$ cat config.mk
export PLATFORM = ihp-sg13g2
export DESIGN_NAME = viterbi_decoder
export DESIGN_NICKNAME = d
export VERILOG_FILES = /design/src/rtl/conv_pkg.sv /design/src/rtl/viterbi_acs.sv /design/src/rtl/viterbi_decoder.sv
export SDC_FILE = /design/constraint.sdc
export NUM_CORES = 1
export LEC_CHECK = 0
export ABC_AREA = 1
export ABC_CLOCK_PERIOD_IN_PS = 8700
export BUFFER_PORTS_ARGS = -buffer_cell sg13g2_buf_4
export CAP_MARGIN = 20
export CORE_ASPECT_RATIO = 1.1
export CORE_MARGIN = 30
export CORE_UTILIZATION = 35
export CTS_CLUSTER_SIZE = 8
export DETAILED_ROUTE_END_ITERATION = 6
export GPL_TIMING_DRIVEN = 0
export PLACE_DENSITY = 0.49
export RECOVER_POWER = 25
export SYNTH_ARGS = -nofsm -noshare
export SYNTH_HDL_FRONTEND = slang
export SYNTH_SLANG_ARGS = --single-unit
$ cat constraint.sdc
create_clock -name clk_div2 -period 8.7 [get_ports clk_div2]
set_clock_uncertainty 0.1 [all_clocks]
set_input_delay 0.435 -clock clk_div2 [delete_from_list [all_inputs] [get_ports clk_div2]]
set_output_delay 0.435 -clock clk_div2 [all_outputs]
set_load 0.02 [all_outputs]
$ cat src/rtl/conv_pkg.sv
// Shared definitions for the rate-1/2, K=3 (101/111) convolutional code.
// Used by both the Viterbi decoder and the encoder golden model.
package conv_pkg;

    localparam int K          = 3;
    localparam int NUM_STATES = 4;
    localparam int PM_W       = 4;
    localparam logic [PM_W-1:0] PM_MAX = 4'd15;

    localparam logic [K-1:0] G_A = 3'b101;  // drives sym[1]
    localparam logic [K-1:0] G_B = 3'b111;  // drives sym[0]

    typedef logic [PM_W-1:0] pm_t;
    typedef logic [1:0]      state_t;
    typedef logic [1:0]      bm_t;

    // Encoder output for input bit b leaving state {x[t-1], x[t-2]}.
    function automatic logic [1:0] exp_sym(input state_t state, input logic b);
        logic [K-1:0] taps;
        taps = {b, state};
        return {^(taps & G_A), ^(taps & G_B)};
    endfunction

endpackage

$ cat src/rtl/viterbi_acs.sv
// Add-compare-select for one trellis state: saturating adds, pick the
// smaller candidate, ties resolved toward the predecessor with LSB 0.
module viterbi_acs
    import conv_pkg::*;
(
    input  pm_t  pm_a,
    input  pm_t  pm_b,
    input  bm_t  bm_a,
    input  bm_t  bm_b,
    output pm_t  pm_out,
    output logic dec
);

    logic [PM_W:0] sum_a;
    logic [PM_W:0] sum_b;
    pm_t           cand_a;
    pm_t           cand_b;

    assign sum_a  = {1'b0, pm_a} + {{(PM_W-1){1'b0}}, bm_a};
    assign sum_b  = {1'b0, pm_b} + {{(PM_W-1){1'b0}}, bm_b};
    assign cand_a = (sum_a > {1'b0, PM_MAX}) ? PM_MAX : sum_a[PM_W-1:0];
    assign cand_b = (sum_b > {1'b0, PM_MAX}) ? PM_MAX : sum_b[PM_W-1:0];

    // Strict compare so a tie keeps predecessor a.
    assign dec    = (cand_b < cand_a);
    assign pm_out = dec ? cand_b : cand_a;

endmodule

$ cat src/rtl/viterbi_decoder.sv
// Hard-decision register-exchange Viterbi decoder for the K=3 101/111 code.
// One symbol pair per accepted clk_div2 edge, fixed TB_DEPTH-symbol latency.
module viterbi_decoder
    import conv_pkg::*;
#(
    parameter int TB_DEPTH = 15
) (
    input  logic       clk_div2,
    input  logic       rst_n,
    input  logic       start,
    input  logic [1:0] sym,
    input  logic       sym_valid,
    output logic       dec,
    output logic       dec_valid
);

    localparam int CNT_W = $clog2(TB_DEPTH + 1);
    localparam logic [CNT_W-1:0] FILL_FULL = CNT_W'(TB_DEPTH);

    pm_t                 pm_q      [NUM_STATES];
    pm_t                 pm_next   [NUM_STATES];
    pm_t                 acs_pm    [NUM_STATES];
    logic                acs_dec   [NUM_STATES];
    logic [TB_DEPTH-1:0] path_q    [NUM_STATES];
    logic [TB_DEPTH-1:0] path_next [NUM_STATES];
    bm_t                 bm        [NUM_STATES][2];
    logic [CNT_W-1:0]    fill_q;
    pm_t                 pm_min;
    state_t              best;
    pm_t                 best_pm;

    // NOTE: every always_comb output gets a default before any conditional
    // update so no path leaves it unassigned and infers a latch.
    always_comb begin
        for (int s = 0; s < NUM_STATES; s++) begin
            for (int b = 0; b < 2; b++) begin
                logic [1:0] diff;
                diff     = sym ^ exp_sym(state_t'(s), 1'(b));
                bm[s][b] = {1'b0, diff[1]} + {1'b0, diff[0]};
            end
        end
    end

    for (genvar n = 0; n < NUM_STATES; n++) begin : g_acs
        localparam state_t N = state_t'(n);
        localparam state_t PRED_A = {N[0], 1'b0};
        localparam state_t PRED_B = {N[0], 1'b1};

        viterbi_acs u_acs (
            .pm_a   (pm_q[PRED_A]),
            .pm_b   (pm_q[PRED_B]),
            .bm_a   (bm[PRED_A][N[1]]),
            .bm_b   (bm[PRED_B][N[1]]),
            .pm_out (acs_pm[n]),
            .dec    (acs_dec[n])
        );

        assign path_next[n] = {path_q[{N[0], acs_dec[n]}][TB_DEPTH-2:0], N[1]};
    end

    always_comb begin
        pm_min = acs_pm[0];
        for (int i = 1; i < NUM_STATES; i++)
            if (acs_pm[i] < pm_min) pm_min = acs_pm[i];
        for (int i = 0; i < NUM_STATES; i++)
            pm_next[i] = acs_pm[i] - pm_min;
    end

    // Best state is taken from the metrics before this edge's update.
    always_comb begin
        best    = '0;
        best_pm = pm_q[0];
        for (int i = 1; i < NUM_STATES; i++) begin
            if (pm_q[i] < best_pm) begin
                best    = state_t'(i);
                best_pm = pm_q[i];
            end
        end
    end

    // NOTE: the survivor paths are flops rather than a RAM, so they are
    // cleared on reset like any other state; a restart must not leak bits.
    always_ff @(posedge clk_div2) begin
        if (!rst_n || start) begin
            for (int i = 0; i < NUM_STATES; i++) begin
                pm_q[i]   <= (i == 0) ? '0 : PM_MAX;
                path_q[i] <= '0;
            end
            fill_q    <= '0;
            dec       <= 1'b0;
            dec_valid <= 1'b0;
        end else if (sym_valid) begin
            pm_q      <= pm_next;
            path_q    <= path_next;
            if (fill_q != FILL_FULL) fill_q <= fill_q + CNT_W'(1);
            dec       <= path_q[best][TB_DEPTH-1];
            dec_valid <= (fill_q == FILL_FULL);
        end else begin
            dec_valid <= 1'b0;
        end
    end

endmodule

; ---- Word level (Yosys, flattened, before mapping)
; Index checks and enable logic that the tools add are counted.
; W data, S select, Z words.
[word_totals]
ff_bits = 80
inputBits = 6
wordCells = 101
[op_classes]
add_sub_neg = 17
order_cmp = 23
n_eq_ne = 2
muxes = 35
n_bitwise = 9
n_reduce_logical = 4
[op_table]
columns = op, n
row1 = $bmux W15 S2, 5
row2 = $mux W14, 8
row3 = $mux W4, 17
row4 = $add A4 B2 Y5, 8
row5 = $gt A5 B4 Y1 const B, 8
row6 = $lt A4 B4 Y1, 10
row7 = $mux W15, 2
row8 = $sub A4 B4 Y4, 4
row9 = $ge A3 B3 Y1 const B, 5
row10 = $not A2 Y3, 3
row11 = $add A1 B1 Y2, 4
row12 = $not A1 Y3, 2
row13 = $add A4 B1 Y4 const B, 1
row14 = $eq A4 B4 Y1 const B, 1
row15 = $mux W2, 2
row16 = $ne A4 B4 Y1 const B, 1
row17 = $not A1 Y1, 3
row18 = $not A2 Y2, 1
row19 = $reduce_and A2 Y1, 1
row20 = $reduce_or A2 Y1, 1
row21 = $logic_not A1 Y1, 1
row22 = $logic_or A1 B1 Y1, 1
row23 = $mux W1, 1

; ---- Depth between registers and ports, before layout
; Gate-level depths: netlist of run 1.
[logic_depth]
depth_word = 14
mapped_depth = 43
ltp_nobuf = 43

; ---- By module
; A second synthesis of run 1 with hierarchy kept.
[hier_totals]
cells_unflattened = 856
hier_area_um2 = 10301.8
[by_module_without_submodules]
columns = module, instances, cells_per_inst, area_each_um2
row1 = viterbi_decoder, 1, 592, 8131.8
row2 = viterbi_acs, 4, 66, 542.5

; ---- Worst setup path before layout of run 1
; OpenSTA, ideal clock, no wires.
[synth_timing]
path_kind = input -> register
from = input port sym[1]
to = register pm_q[14] (netlist name)
arrival_ps = 2873
path_slack_ps = 5609
cell_stages = 37
n_path_buf = 0
cell_sequence = inv_4 nand2_2 inv_2 a21oi_2 nor3_2 nand2_1 nand2b_1 nand2_1 nand2_1 nor2_1 nand2_1 nand2_2 o21ai_1 nor2_1 nor2_2 nand2_2 nand2_2 nand3_1 nand2_2 nor2_1 nor2_2 nand2_2 nand2_2 nand2_2 nand2_2 nand3b_1 nand2_1 nand3_1 nand2_2 nand2_2 nand2_1 nand2_2 xor2_1 nand2_1 nand2_1 nor2_1 nor2b_2
[synth_via]
elab_chain_cells = 14
[synth_rtl]
columns = item, line
row1 = from (decl), viterbi_decoder.sv:11  ; input logic [1:0] sym,
row2 = $not A1 Y1 (no line) or $not A2 Y2 (tied branches), n/a
row3 = $add A1 B1 Y2, viterbi_decoder.sv:39  ; bm[s][b] = {1'b0, diff[1]} + {1'b0, diff[0]};
row4 = $add A4 B2 Y5, viterbi_acs.sv:20  ; assign sum_b = {1'b0, pm_b} + {{(PM_W-1){1'b0}}, bm_b};
row5 = $gt A5 B4 Y1, viterbi_acs.sv:22  ; assign cand_b = (sum_b > {1'b0, PM_MAX}) ? PM_MAX : sum_b[PM_W-1:0];
row6 = $mux W4, viterbi_acs.sv:22
row7 = $lt A4 B4 Y1, viterbi_acs.sv:25  ; assign dec = (cand_b < cand_a);
row8 = $mux W4, viterbi_acs.sv:26  ; assign pm_out = dec ? cand_b : cand_a;
row9 = $lt A4 B4 Y1, viterbi_decoder.sv:64  ; if (acs_pm[i] < pm_min) pm_min = acs_pm[i];
row10 = $mux W4, viterbi_decoder.sv:64
row11 = $lt A4 B4 Y1, viterbi_decoder.sv:64
row12 = $mux W4, viterbi_decoder.sv:64
row13 = $lt A4 B4 Y1, viterbi_decoder.sv:64
row14 = $mux W4, viterbi_decoder.sv:64
row15 = $sub A4 B4 Y4 (*), viterbi_decoder.sv:66  ; pm_next[i] = acs_pm[i] - pm_min;
row16 = "to (signal, indexed assignment)", viterbi_decoder.sv:86  ; pm_q[i] <= (i == 0) ? '0 : PM_MAX;
row17 = to (signal assigned), viterbi_decoder.sv:93  ; pm_q <= pm_next;
row18 = to (decl), viterbi_decoder.sv:20  ; pm_t pm_q [NUM_STATES];
; Every way passes the cells marked *; elsewhere a longest branch is shown, timed or not.
; A chain may end at the register's enable or synchronous reset.

; ---- Worst setup path in the final report of run 1
[layout_timing]
from = input port sym[0]
to = register pm_q[15] (netlist name)
[layout_via]
elab_chain_cells = 14
[layout_rtl]
columns = item, line
row1 = $not A1 Y1 (no line) or $not A2 Y2 (tied branches), n/a
row2 = $add A1 B1 Y2, viterbi_decoder.sv:39
row3 = $add A4 B2 Y5 (on tied branches), "viterbi_acs.sv:19, viterbi_acs.sv:20"
row4 = $gt A5 B4 Y1 (on tied branches), "viterbi_acs.sv:21, viterbi_acs.sv:22"
row5 = $mux W4 (on tied branches), "viterbi_acs.sv:21, viterbi_acs.sv:22"
row6 = $lt A4 B4 Y1, viterbi_acs.sv:25
row7 = $mux W4, viterbi_acs.sv:26
row8 = $lt A4 B4 Y1, viterbi_decoder.sv:64
row9 = $mux W4, viterbi_decoder.sv:64
row10 = $lt A4 B4 Y1, viterbi_decoder.sv:64
row11 = $mux W4, viterbi_decoder.sv:64
row12 = $lt A4 B4 Y1, viterbi_decoder.sv:64
row13 = $mux W4, viterbi_decoder.sv:64
row14 = $sub A4 B4 Y4 (*), viterbi_decoder.sv:66
; Marks and branches as above.

==> results of run 1 <==
[state kept, by name (all words and copies together) (netlist names)]
signal	cells
path_q	54
pm_q	16
fill_q	4
dec	1
dec_valid	1
[how the worst max path moves through the flow]
stage | to
global placement | pm_q[15]$_SDFFE_PP0P_
finish | pm_q[15]$_SDFFE_PP0P_
detailed placement | pm_q[15]$_SDFFE_PP0P_
floorplan | pm_q[14]$_SDFFE_PP0P_
global route | pm_q[15]$_SDFFE_PP0P_
CTS | pm_q[15]$_SDFFE_PP0P_
[power breakdown]
group	internal (mW)	switching (mW)	total, mW
clock network	0.276	0.121	0.399
registers	0.489	0.00772	0.497
logic	0.0978	0.205	0.303
[area by class of cell]
cell class	instances	area (um^2)	share of cell area, %
Clock buffer	17	749	6.43
Multi-Input combinational cell	613	5430	46.5
Tie cell	76	552	4.73
Sequential cell	76	3720	31.9
Clock inverter	4	21.8	0.187
Buffer	45	336	2.88
Inverter	93	517	4.44
Timing Repair Buffer	43	334	2.86
[cell families (layout without fill, tap and decap cells)]
group                  Yosys count  count (layout)
AO/OA/AOI/OAI                  246             246
XOR/XNOR                         9               9
buffers and inverters          138             202
flip-flops                      76              76
multiplexers                     2               2
other                            1              76
AND/OR/NAND/NOR                356             356
[per-layer routing]
metal | GRT usage (%) | wire [um] | share of wire, %
Metal5 | 0 | 1 | 0.0041
Metal4 | 0.487 | 1480 | 6.0
Metal3 | 8.85 | 9450 | 39
Metal2 | 17.2 | 13600 | 55
[worst reg2reg max path: cells and delay by family, from the launching register on]
| kind | cells | stage delay [ns] |
|---|---|---|
| compound gates | 1 | 0.10 |
| buf+inv | 4 | 0.39 |
| flops | 1 | 0.18 |
| simple gates | 31 | 2.69 |
[cell usage in the layout (no fill, tap or decap), drive strengths merged]
master / instances
and3: 1
a221oi: 2
nor2: 63
dfrbpq: 76
dlygate4sd2: 1
nor2b: 12
nor3: 8
or2: 2
and2: 2
nand2b: 19
buf: 104
o21ai: 79
tiehi: 76
nand4: 2
inv: 97
a21oi: 148
a21o: 2
nand2: 201
mux2: 2
xor2: 2
nand3: 39
nand3b: 7
a22oi: 15
xnor2: 7
==> impl_metrics.json, run 1 <==
{
  "outcome": "complete, but fails checks",
  "violations": "fanout limit",
  "grt_pass1_vias": 5609,
  "postSynthAreaPerCell_um2": 12.1,
  "clockBufferDepth": 2,
  "pin_count": 8,
  "start_kind": "primary input",
  "diodes": 0,
  "dr_total_vias": 5845,
  "fin_crit_sh_pct": 43.6,
  "synthXorXnorAreaFrac_pct": 1.30,
  "setup_viol": 0,
  "slew_headroom_pct": 84.6,
  "place.gp.congestion": 0.463,
  "layout_min_cycle_time_ns": 3.79,
  "yosys.area_share.simple_pct": 29.5,
  "dp_hpwl_um": 20000,
  "vdd_ir_drop_max_mv": 2.46,
  "cp_num_buf_inv": 2,
  "crit_start": "sym[0]",
  "final_util_pct": 41.7,
  "antenna_found_initial": 0,
  "n_tap_cell": 0,
  "root_buffer": "buf_8",
  "cap_violations": 0,
  "die_area_um2": 52600,
  "rr_worst_depth": 36,
  "synthTopCellsByArea": "dfrbpq_1 37%, a21oi_1 13%, nand2_1 12%, o21ai_1 7.1%, inv_1 4.8%",
  "end_kind": "register",
  "nets": 971,
  "cp.required_ns": 8.76,
  "slew_violations": 0,
  "post-synth-top-count-cell": "nand2_1",
  "synth.top_cell.area_share_pct": 37.1,
  "ant_nets": 0,
  "cp_top_family": "simple AND/OR/NAND/NOR gates",
  "wire_per_inst_um": 25.4,
  "cts_buffers": 17,
  "r2r_start": "pm_q[13]$_SDFFE_PP0P_",
  "ys_seq_area_share_pct": 37.1,
  "cp_slowest_cell": "xnor2_1",
  "worst_slack_ns": 4.91,
  "hp-start": "fill_q[3]$_SDFFE_PP0P_",
  "hold_path.class": "reg -> reg",
  "clk_pin_slew_ns": 0.03,
  "worstPathArrival_ns": 3.86,
  "fillers": 1862,
  "io_buffers": 6,
  "grt_overflow": 0,
  "clock_latency_ns": 0.30,
  "tightest_slew_ns": 0.386,
  "crit_type": "in -> reg",
  "path_depth": 36,
  "viasPerCell": 6.04,
  "synthDistinctLibCells": 32,
  "drcViolationCount": 0,
  "synth_compound_gate_area_share_pct": 23.1,
  "yosysWarnings": 1,
  "finalSetupTns_ns": 0,
  "grt_use_total_pct": 6.38,
  "hold_viol": 0,
  "syn_area_um2": 10000,
  "grt_pass1_wl_um": 37500,
  "drive_gt1_share_pct": 7.55,
  "holdPathStages": 2,
  "fanout_violations": 1,
  "synth_top_cell_by_area": "dfrbpq_1",
  "min_to": "dec_valid$_SDFF_PP0_",
  "fin_hold_ws_ns": 0.197,
  "cts.sinks": 76,
  "synth_mux_area_share_pct": 0.362,
  "netlist_instances": 828,
  "final_cell_area_um2": 11700,
  "yosys-top-cells-count": "172 x nand2_1, 141 x a21oi_1, 88 x inv_1",
  "dp_cells": 946,
  "max_clock_freq_mhz": 264,
  "critPathMaxStageDelay_ns": 0.35,
  "fin_cells": 967,
  "cp_max_fo": 7,
  "postCtsSetupBuffers": 0,
  "p_per_area_nw_per_um2": 103,
  "grt_start_max_net_pins": 17,
  "core_area_um2": 28000,
  "drtIter0Drc": 358,
  "place_area_um2": 10900,
  "post_cts_resized": 0,
  "rsz0062_at_grt": "false",
  "hold_buffers": 0,
  "initial_core_util_pct": 35.9,
  "synthFlopType": "dfrbpq_1",
  "cts_tree": "done",
  "regToRegSetupSlack_ns": 5.10,
  "post-place-ws_ns": 4.76,
  "synth_comb_area_leader": "simple AND/OR/NAND/NOR gates",
  "r2r-end": "pm_q[15]$_SDFFE_PP0P_",
  "drt-total-wl_um": 24500,
  "num_rows": 46,
  "p_leak_nw": 1050,
  "die_h_um": 238,
  "syn2layout_area_growth_pct": 16.3,
  "drt-pass1-iter-count": 6,
  "finalPower_mw": 1.20,
  "die_x_um": 221,
  "cts_max_level": 4,
  "ys_seq_elements": 76
}
Power figures use the tool's default switching activity.
==> run 2: changes to the inputs <==
--- a/config.mk
+++ b/config.mk
@@ -5,8 +5,8 @@
 export SDC_FILE = /design/constraint.sdc
 export NUM_CORES = 1
 export LEC_CHECK = 0
-export ABC_AREA = 1
-export ABC_CLOCK_PERIOD_IN_PS = 8700
+export ABC_AREA = 0
+export ABC_CLOCK_PERIOD_IN_PS = 3420
 export BUFFER_PORTS_ARGS = -buffer_cell sg13g2_buf_4
 export CAP_MARGIN = 20
 export CORE_ASPECT_RATIO = 1.1
@@ -15,7 +15,7 @@
 export CTS_CLUSTER_SIZE = 8
 export DETAILED_ROUTE_END_ITERATION = 6
 export GPL_TIMING_DRIVEN = 0
-export PLACE_DENSITY = 0.49
+export PLACE_DENSITY = 0.5
 export RECOVER_POWER = 25
 export SYNTH_ARGS = -nofsm -noshare
 export SYNTH_HDL_FRONTEND = slang
==> constraint.sdc (replaced) <==
create_clock -name clk_div2 -period 3.42 [get_ports clk_div2]
set_clock_uncertainty 0.1 [all_clocks]
set_input_delay 0.171 -clock clk_div2 [delete_from_list [all_inputs] [get_ports clk_div2]]
set_output_delay 0.171 -clock clk_div2 [all_outputs]
set_load 0.02 [all_outputs]
==> run 2 against run 1 <==
The flow finishes with violations (fanout limit, setup timing). Count of clock-buffer cells in the layout unchanged. Cell area increased by 24%. Combinational power increased to 2.9 times the previous value. Clock power increased to 2.5 times the previous value. Hold slack got worse by 0.14 ns. Flip-flop and latch count unchanged. Largest cell class unchanged. Synthesized cell count increased by 4.6%. Die area increased by 11%. Sequential power increased to 2.5 times the previous value. Global-route usage increased by 0.065 points.
==> impl_metrics.json, run 2 <==
{
  "slew_violations": 0,
  "tightest_slew_ns": 0.306,
  "setup_viol": 2,
  "hold_buffers": 0,
  "synth_top_cell_by_area": "dfrbpq_1",
  "syn2layout_area_growth_pct": 24.6,
  "ys_seq_elements": 76,
  "outcome": "complete, but fails checks",
  "place.gp.congestion": 0.474,
  "diodes": 0,
  "drive_gt1_share_pct": 12.7,
  "synthFlopType": "dfrbpq_1",
  "slew_headroom_pct": 87.8,
  "regArea_um2": 3730,
  "vdd_ir_drop_max_mv": 2.86,
  "drcViolationCount": 0,
  "rsz0062_at_grt": "true",
  "worst_slack_ns": -0.0117,
  "core_area_um2": 32700,
  "wire_per_inst_um": 25.9,
  "start_kind": "register",
  "end_kind": "register",
  "hold_path.class": "in -> reg",
  "ys_seq_area_share_pct": 32.1,
  "crit_type": "reg -> reg",
  "synthDistinctLibCells": 36,
  "dr_total_vias": 6604,
  "cts_buffers": 17,
  "cp_max_fo": 8,
  "reg_top3": "path_q: 54 flops, pm_q: 16 flops, fill_q: 4 flops",
  "layout_min_cycle_time_ns": 3.43,
  "hold_viol": 0,
  "root_buffer": "buf_8",
  "dp_hpwl_um": 21700,
  "max_clock_freq_mhz": 291,
  "post-synth-top-count-cell": "nor2_1",
  "top_register": "path_q",
  "fin_crit_sh_pct": 100,
  "p_per_area_nw_per_um2": 217,
  "io_buffers": 4,
  "die_x_um": 234,
  "yosysWarnings": 1,
  "initial_core_util_pct": 35.4,
  "pin_count": 8,
  "dp_cells": 987,
  "p_leak_nw": 1210,
  "worstPathArrival_ns": 3.50,
  "drt-pass1-iter-count": 5,
  "yosys-top-cells-count": "150 x nor2_1, 80 x mux2_1, 76 x dfrbpq_1",
  "drt-total-wl_um": 28200,
  "final_cell_mix": "165 x buf_1, 147 x nor2_1, 77 x mux2_1",
  "ant_nets": 0,
  "num_rows": 50,
  "synthTopCellsByArea": "dfrbpq_1 32%, mux2_1 13%, nor2_1 9.4%, a21oi_1 5.9%, nor3_1 5.1%",
  "clockBufferDepth": 2,
  "grt_pass1_vias": 6486,
  "cts.sinks": 76,
  "mostFrequentLayoutCell": "buf_1",
  "clk_pin_slew_ns": 0.03,
  "fillers": 2089,
  "n_tap_cell": 0,
  "syn_area_um2": 11600,
  "drtIter0Drc": 419,
  "cts_tree": "done",
  "cap_violations": 0,
  "nets": 1093,
  "fin_cells": 1089,
  "largest_reg_flops": 54,
  "violations": "fanout limit, setup timing",
  "die_h_um": 251,
  "cts_max_level": 4,
  "viasPerCell": 6.06,
  "die_area_um2": 58600,
  "antenna_found_initial": 0,
  "postSynthAreaPerCell_um2": 13.4,
  "cp.required_ns": 3.49,
  "grt_overflow": 0,
  "clock_latency_ns": 0.30,
  "synth.top_cell.area_share_pct": 32.1,
  "fanout_violations": 1,
  "netlist_instances": 866,
  "grt_pass1_wl_um": 43300,
  "grt_use_total_pct": 6.44,
  "multi_input_area_um2": 7180,
  "final_util_pct": 44.1,
  "grt_start_max_net_pins": 17
}
[run 2: cell count changes in the layout (fill, tap and decap cells not counted), sizes merged, moves of 19 or more]
cell,delta
buf,+128
nor2,+87
nor3,+57
inv,-63
nand3,-22
nand2,-145
a21oi,-69
and2,+19
a21o,+34
o21ai,-32
mux2,+78
[run 2: critical path, stage by stage (launching register included)]
cell,delay (ns)
dfrbpq_2,0.21
buf_8,0.10
and2_2,0.13
nand3_1,0.13
nand2_1,0.12
nand2_1,0.11
a21o_1,0.14
buf_1,0.12
o21ai_1,0.16
a22oi_1,0.10
or4_1,0.23
nor4_2,0.20
nor4_2,0.10
nor4_2,0.20
mux2_1,0.21
o21ai_1,0.18
mux2_1,0.22
buf_8,0.09
buf_16,0.07
buf_16,0.07
buf_1,0.07
nand2_2,0.04
and3_1,0.13
o21ai_1,0.07
[run 2: timing repair]
item / 4_1_cts / 5_1_grt
setup endpoints to repair: 16 / 15
setup buffers: 53 / 40
resized for setup: 76 / 54
pin swaps: 32 / 44
[run 2: cells by family after synthesis]
group / count (synthesis) / synth area share (%)
simple gates: 379 / 27.8
flops: 76 / 32.1
buf+inv: 119 / 7.92
other cells: 1 / 0.0626
mux: 80 / 12.5
compound gates: 194 / 17.4
xor+xnor: 17 / 2.13
[run 2: power by group]
part | switching [mW] | internal (mW)
registers | 0.0171 | 1.23
logic | 0.448 | 0.424
clock network | 0.305 | 0.703
[run 2: path summary, 6_finish.rpt]
check | slack, ns | cells after the start | endpoint | from
worst max-delay path | -0.01 | 23 | pm_q[8]$_SDFFE_PP1P_ | pm_q[13]$_SDFFE_PP0P_
worst min-delay path | 0.05 | 5 | pm_q[3]$_SDFFE_PP1P_ | sym_valid
worst max register to register | -0.01 | 23 | pm_q[8]$_SDFFE_PP1P_ | pm_q[13]$_SDFFE_PP0P_
worst min register to register | 0.19 | 2 | path_q[0]$_SDFFE_PP0P_ | path_q[0]$_SDFFE_PP0P_
[run 2: final cells by class]
class,count,area share (%)
Buffer,78,5.30
Clock buffer,17,5.19
Clock inverter,4,0.151
Inverter,30,1.37
Multi-Input combinational cell,670,49.7
Sequential cell,76,25.9
Tie cell,76,3.82
Timing Repair Buffer,138,8.59
[run 2: per-layer routing]
metal	GRT usage, %	vias to the layer above	wire, um
Metal1	-	3409	-
Metal4	0.317	2	1430
Metal5	0	-	0
Metal3	9.11	197	11100
Metal2	17.4	2996	15600
[run 2: stage by stage]
step                hold WS, ns  instance area [um^2]  setup WS, ns  power, mW  TNS [ns]
floorplan                 0.175                 12100        0.0643       1.78         0
global placement          0.185                 12200        -0.755       1.93     -8.54
detailed placement        0.189                 12500        -0.933       1.94    -10.27
CTS                      0.0391                 14000      -0.00800       3.08   -0.0120
global route             0.0528                 14400        -0.221       3.26     -2.18
finish                   0.0536                 14400       -0.0117       3.13   -0.0169
==> run 3: changes to the inputs <==
--- a/config.mk
+++ b/config.mk
@@ -10,11 +10,10 @@
 export BUFFER_PORTS_ARGS = -buffer_cell sg13g2_buf_4
 export CAP_MARGIN = 20
 export CORE_ASPECT_RATIO = 1.1
-export CORE_MARGIN = 30
+export CORE_MARGIN = 22
 export CORE_UTILIZATION = 35
 export CTS_CLUSTER_SIZE = 8
 export DETAILED_ROUTE_END_ITERATION = 6
-export GPL_TIMING_DRIVEN = 0
 export PLACE_DENSITY = 0.5
 export RECOVER_POWER = 25
 export SYNTH_ARGS = -nofsm -noshare
==> run 3 against run 2 <==
The run ends with fanout limit unresolved. Power down 3.0%. Largest cell class unchanged. Utilization down 1.5 points. Register-to-register slack better by 0.11 ns. Sequential share of layout area up 0.90 points. Cell area down 3.4%. Hold slack worse by 0.030 ns. Largest power group unchanged. Flip-flop and latch count unchanged. Clock power about the same. Critical path depth down 4. First-iteration DRC count down 31%. Sequential power about the same.
==> impl_metrics.json, run 3 (synthesis gave the netlist of run 2 again) <==
{
  "n_tap_cell": 0,
  "dp_hpwl_um": 19800,
  "max_clock_freq_mhz": 301,
  "layout_min_cycle_time_ns": 3.33,
  "hold_buffers": 0,
  "p_leak_nw": 1220,
  "grt_overflow": 0,
  "drt-total-wl_um": 24700,
  "finalSetupTns_ns": 0,
  "largest_reg_flops": 54,
  "cp_slowest_cell": "a221oi_1",
  "drive_gt1_share_pct": 7.86,
  "grt_use_total_pct": 6.65,
  "cp_max_fo": 5,
  "critical_path.cell_chain": "and2_1 -> nand2_1 -> a21o_1 -> o21ai_1 -> a221oi_1 -> a221oi_1 -> a21oi_1 -> or4_1 -> nor4_2 -> nor4_2 -> nor4_2 -> buf_8 -> mux2_1 -> o21ai_1 -> buf_2 -> mux2_1 -> nor4_2 -> mux2_1 -> o21ai_1",
  "worst_slack_ns": 0.0940,
  "place.gp.congestion": 0.483,
  "grt_pass1_vias": 6569,
  "cts.sinks": 76,
  "io_buffers": 7,
  "worstPathArrival_ns": 3.39,
  "post-place-ws_ns": -0.132,
  "slew_violations": 0,
  "crit_type": "reg -> reg",
  "r2r-end": "pm_q[14]$_SDFFE_PP0P_",
  "critPathMaxStageDelay_ns": 0.27,
  "ant_nets": 0,
  "dr_total_vias": 6370,
  "rr_worst_depth": 19,
  "wl_metal3_um": 10700,
  "die_h_um": 235,
  "grt_start_max_net_pins": 17,
  "drt-pass1-iter-count": 4,
  "clock_power_share_pct": 33.3,
  "combPwrFrac_pct": 25.6,
  "hold_viol": 0,
  "slew_headroom_pct": 82.7,
  "p_seq_share_pct": 41.1,
  "clock_latency_ns": 0.30,
  "wl_metal2_um": 13300,
  "viasPerCell": 5.89,
  "cp_num_buf_inv": 2,
  "cts_buffers": 17,
  "antenna_found_initial": 0,
  "die_x_um": 218,
  "fillers": 2139,
  "crit_top_cell": "nor4_2",
  "setup_viol": 0,
  "hold_path.class": "in -> reg",
  "syn2layout_area_growth_pct": 20.3,
  "final_cell_mix": "178 x buf_1, 149 x nor2_1, 79 x mux2_1",
  "hp-start": "start",
  "end_kind": "register",
  "p_sw_mw": 0.740,
  "fin_crit_sh_pct": 97.3,
  "holdPathStages": 3,
  "outcome": "complete, but fails checks",
  "clockBufferDepth": 2,
  "reg_top3": "path_q: 54 flops, pm_q: 16 flops, fill_q: 4 flops",
  "cp_top_family": "simple AND/OR/NAND/NOR gates",
  "drtIter0Drc": 288,
  "root_buffer": "buf_8",
  "p_per_area_nw_per_um2": 218,
  "internal_power_mw": 2.29,
  "cts_tree": "done",
  "start_kind": "register",
  "top_register": "path_q",
  "core_area_um2": 32700,
  "die_area_um2": 51100,
  "rsz0062_at_grt": "true",
  "regToRegSetupSlack_ns": 0.09,
  "diodes": 0,
  "cts_max_level": 4,
  "violations": "fanout limit",
  "nets": 1085,
  "vdd_ir_drop_max_mv": 4.95,
  "tightest_slew_ns": 0.434,
  "grt_pass1_wl_um": 40000,
  "r2r_start": "pm_q[13]$_SDFFE_PP0P_",
  "num_rows": 50,
  "initial_core_util_pct": 35.4,
  "fanout_violations": 1,
  "pin_count": 8,
  "drcViolationCount": 0,
  "mostFrequentLayoutCell": "buf_1",
  "switching_share_pct": 24.4,
  "clk_pin_slew_ns": 0.03,
  "wire_per_inst_um": 22.9,
  "cap_violations": 0,
  "min_to": "pm_q[8]$_SDFFE_PP1P_",
  "wl_metal4_um": 637,
  "cp.required_ns": 3.48
}
## run 3: cell count changes in the layout (fill, tap and decap cells not counted), sizes merged
cell  before  now
buf      232  224
## run 3: repair_timing
item | in CTS | in global routing
gates resized for setup | 2 | 35
pin swaps | 2 | 23
setup endpoints to repair | 6 | 13
endpoints found under the hold margin | 0 | 0
setup buffers | 2 | 18
## run 3: worst reg2reg max path: stages (launching register included)
cell,delay [ns]
dfrbpq_2,0.20
and2_1,0.16
nand2_1,0.10
a21o_1,0.17
o21ai_1,0.11
a221oi_1,0.10
a221oi_1,0.27
a21oi_1,0.14
or4_1,0.25
nor4_2,0.18
nor4_2,0.09
nor4_2,0.19
buf_8,0.12
mux2_1,0.16
o21ai_1,0.09
buf_2,0.11
mux2_1,0.17
nor4_2,0.22
mux2_1,0.21
o21ai_1,0.04
## run 3: how the worst max path moves through the flow
stage / startpoint / to / slack [ns] / cells after the start
final: pm_q[13]$_SDFFE_PP0P_ / pm_q[14]$_SDFFE_PP0P_ / 0.09 / 19
after CTS: pm_q[0]$_SDFFE_PP1P_ / pm_q[14]$_SDFFE_PP0P_ / 0.03 / 21
after floorplan: sym[0] / pm_q[11]$_SDFFE_PP1P_ / 0.06 / 22
after global placement: sym[1] / pm_q[14]$_SDFFE_PP0P_ / -0.09 / 21
after detailed placement: sym[1] / pm_q[14]$_SDFFE_PP0P_ / -0.13 / 21
after global routing: pm_q[13]$_SDFFE_PP0P_ / pm_q[14]$_SDFFE_PP0P_ / -0.13 / 19
## run 3: cell type report
type / count / area, um^2 / area share, %
Clock buffer: 17 / 749 / 5.37
Clock inverter: 4 / 21.8 / 0.156
Inverter: 30 / 171 / 1.22
Multi-Input combinational cell: 670 / 7060 / 50.6
Sequential cell: 76 / 3730 / 26.8
Tie cell: 76 / 552 / 3.95
Timing Repair Buffer: 208 / 1670 / 11.9
## run 3: power groups by stage
stage          Combinational [mW]  Sequential, mW  Clock, mW
3_3_place_gp                0.735            1.25          0
5_1_grt                     0.860            1.25       1.07
2_1_floorplan               0.531            1.25          0
6_report                    0.777            1.25       1.01
3_5_place_dp                0.732            1.26          0
4_1_cts                     0.739            1.24       1.04
## run 3: metal layers
layer,track usage (%),up-vias,part of all wire (%)
Metal1,-,3382,-
Metal2,16.8,2877,54
Metal3,10.5,109,43
Metal4,0.0790,2,2.6
Metal5,0,-,0.097
## run 3: through the flow
stage	area [um^2]	hold slack, ns	power [mW]	instances	utilization, %
floorplan	12100	0.175	1.78	941	-
global placement	12900	0.189	1.99	1040	39.3
detailed placement	12900	0.194	1.99	1040	39.3
CTS	13700	0.0248	3.02	1063	41.8
global route	13900	0.00427	3.18	1081	42.6
finish	13900	0.0235	3.03	1081	42.6
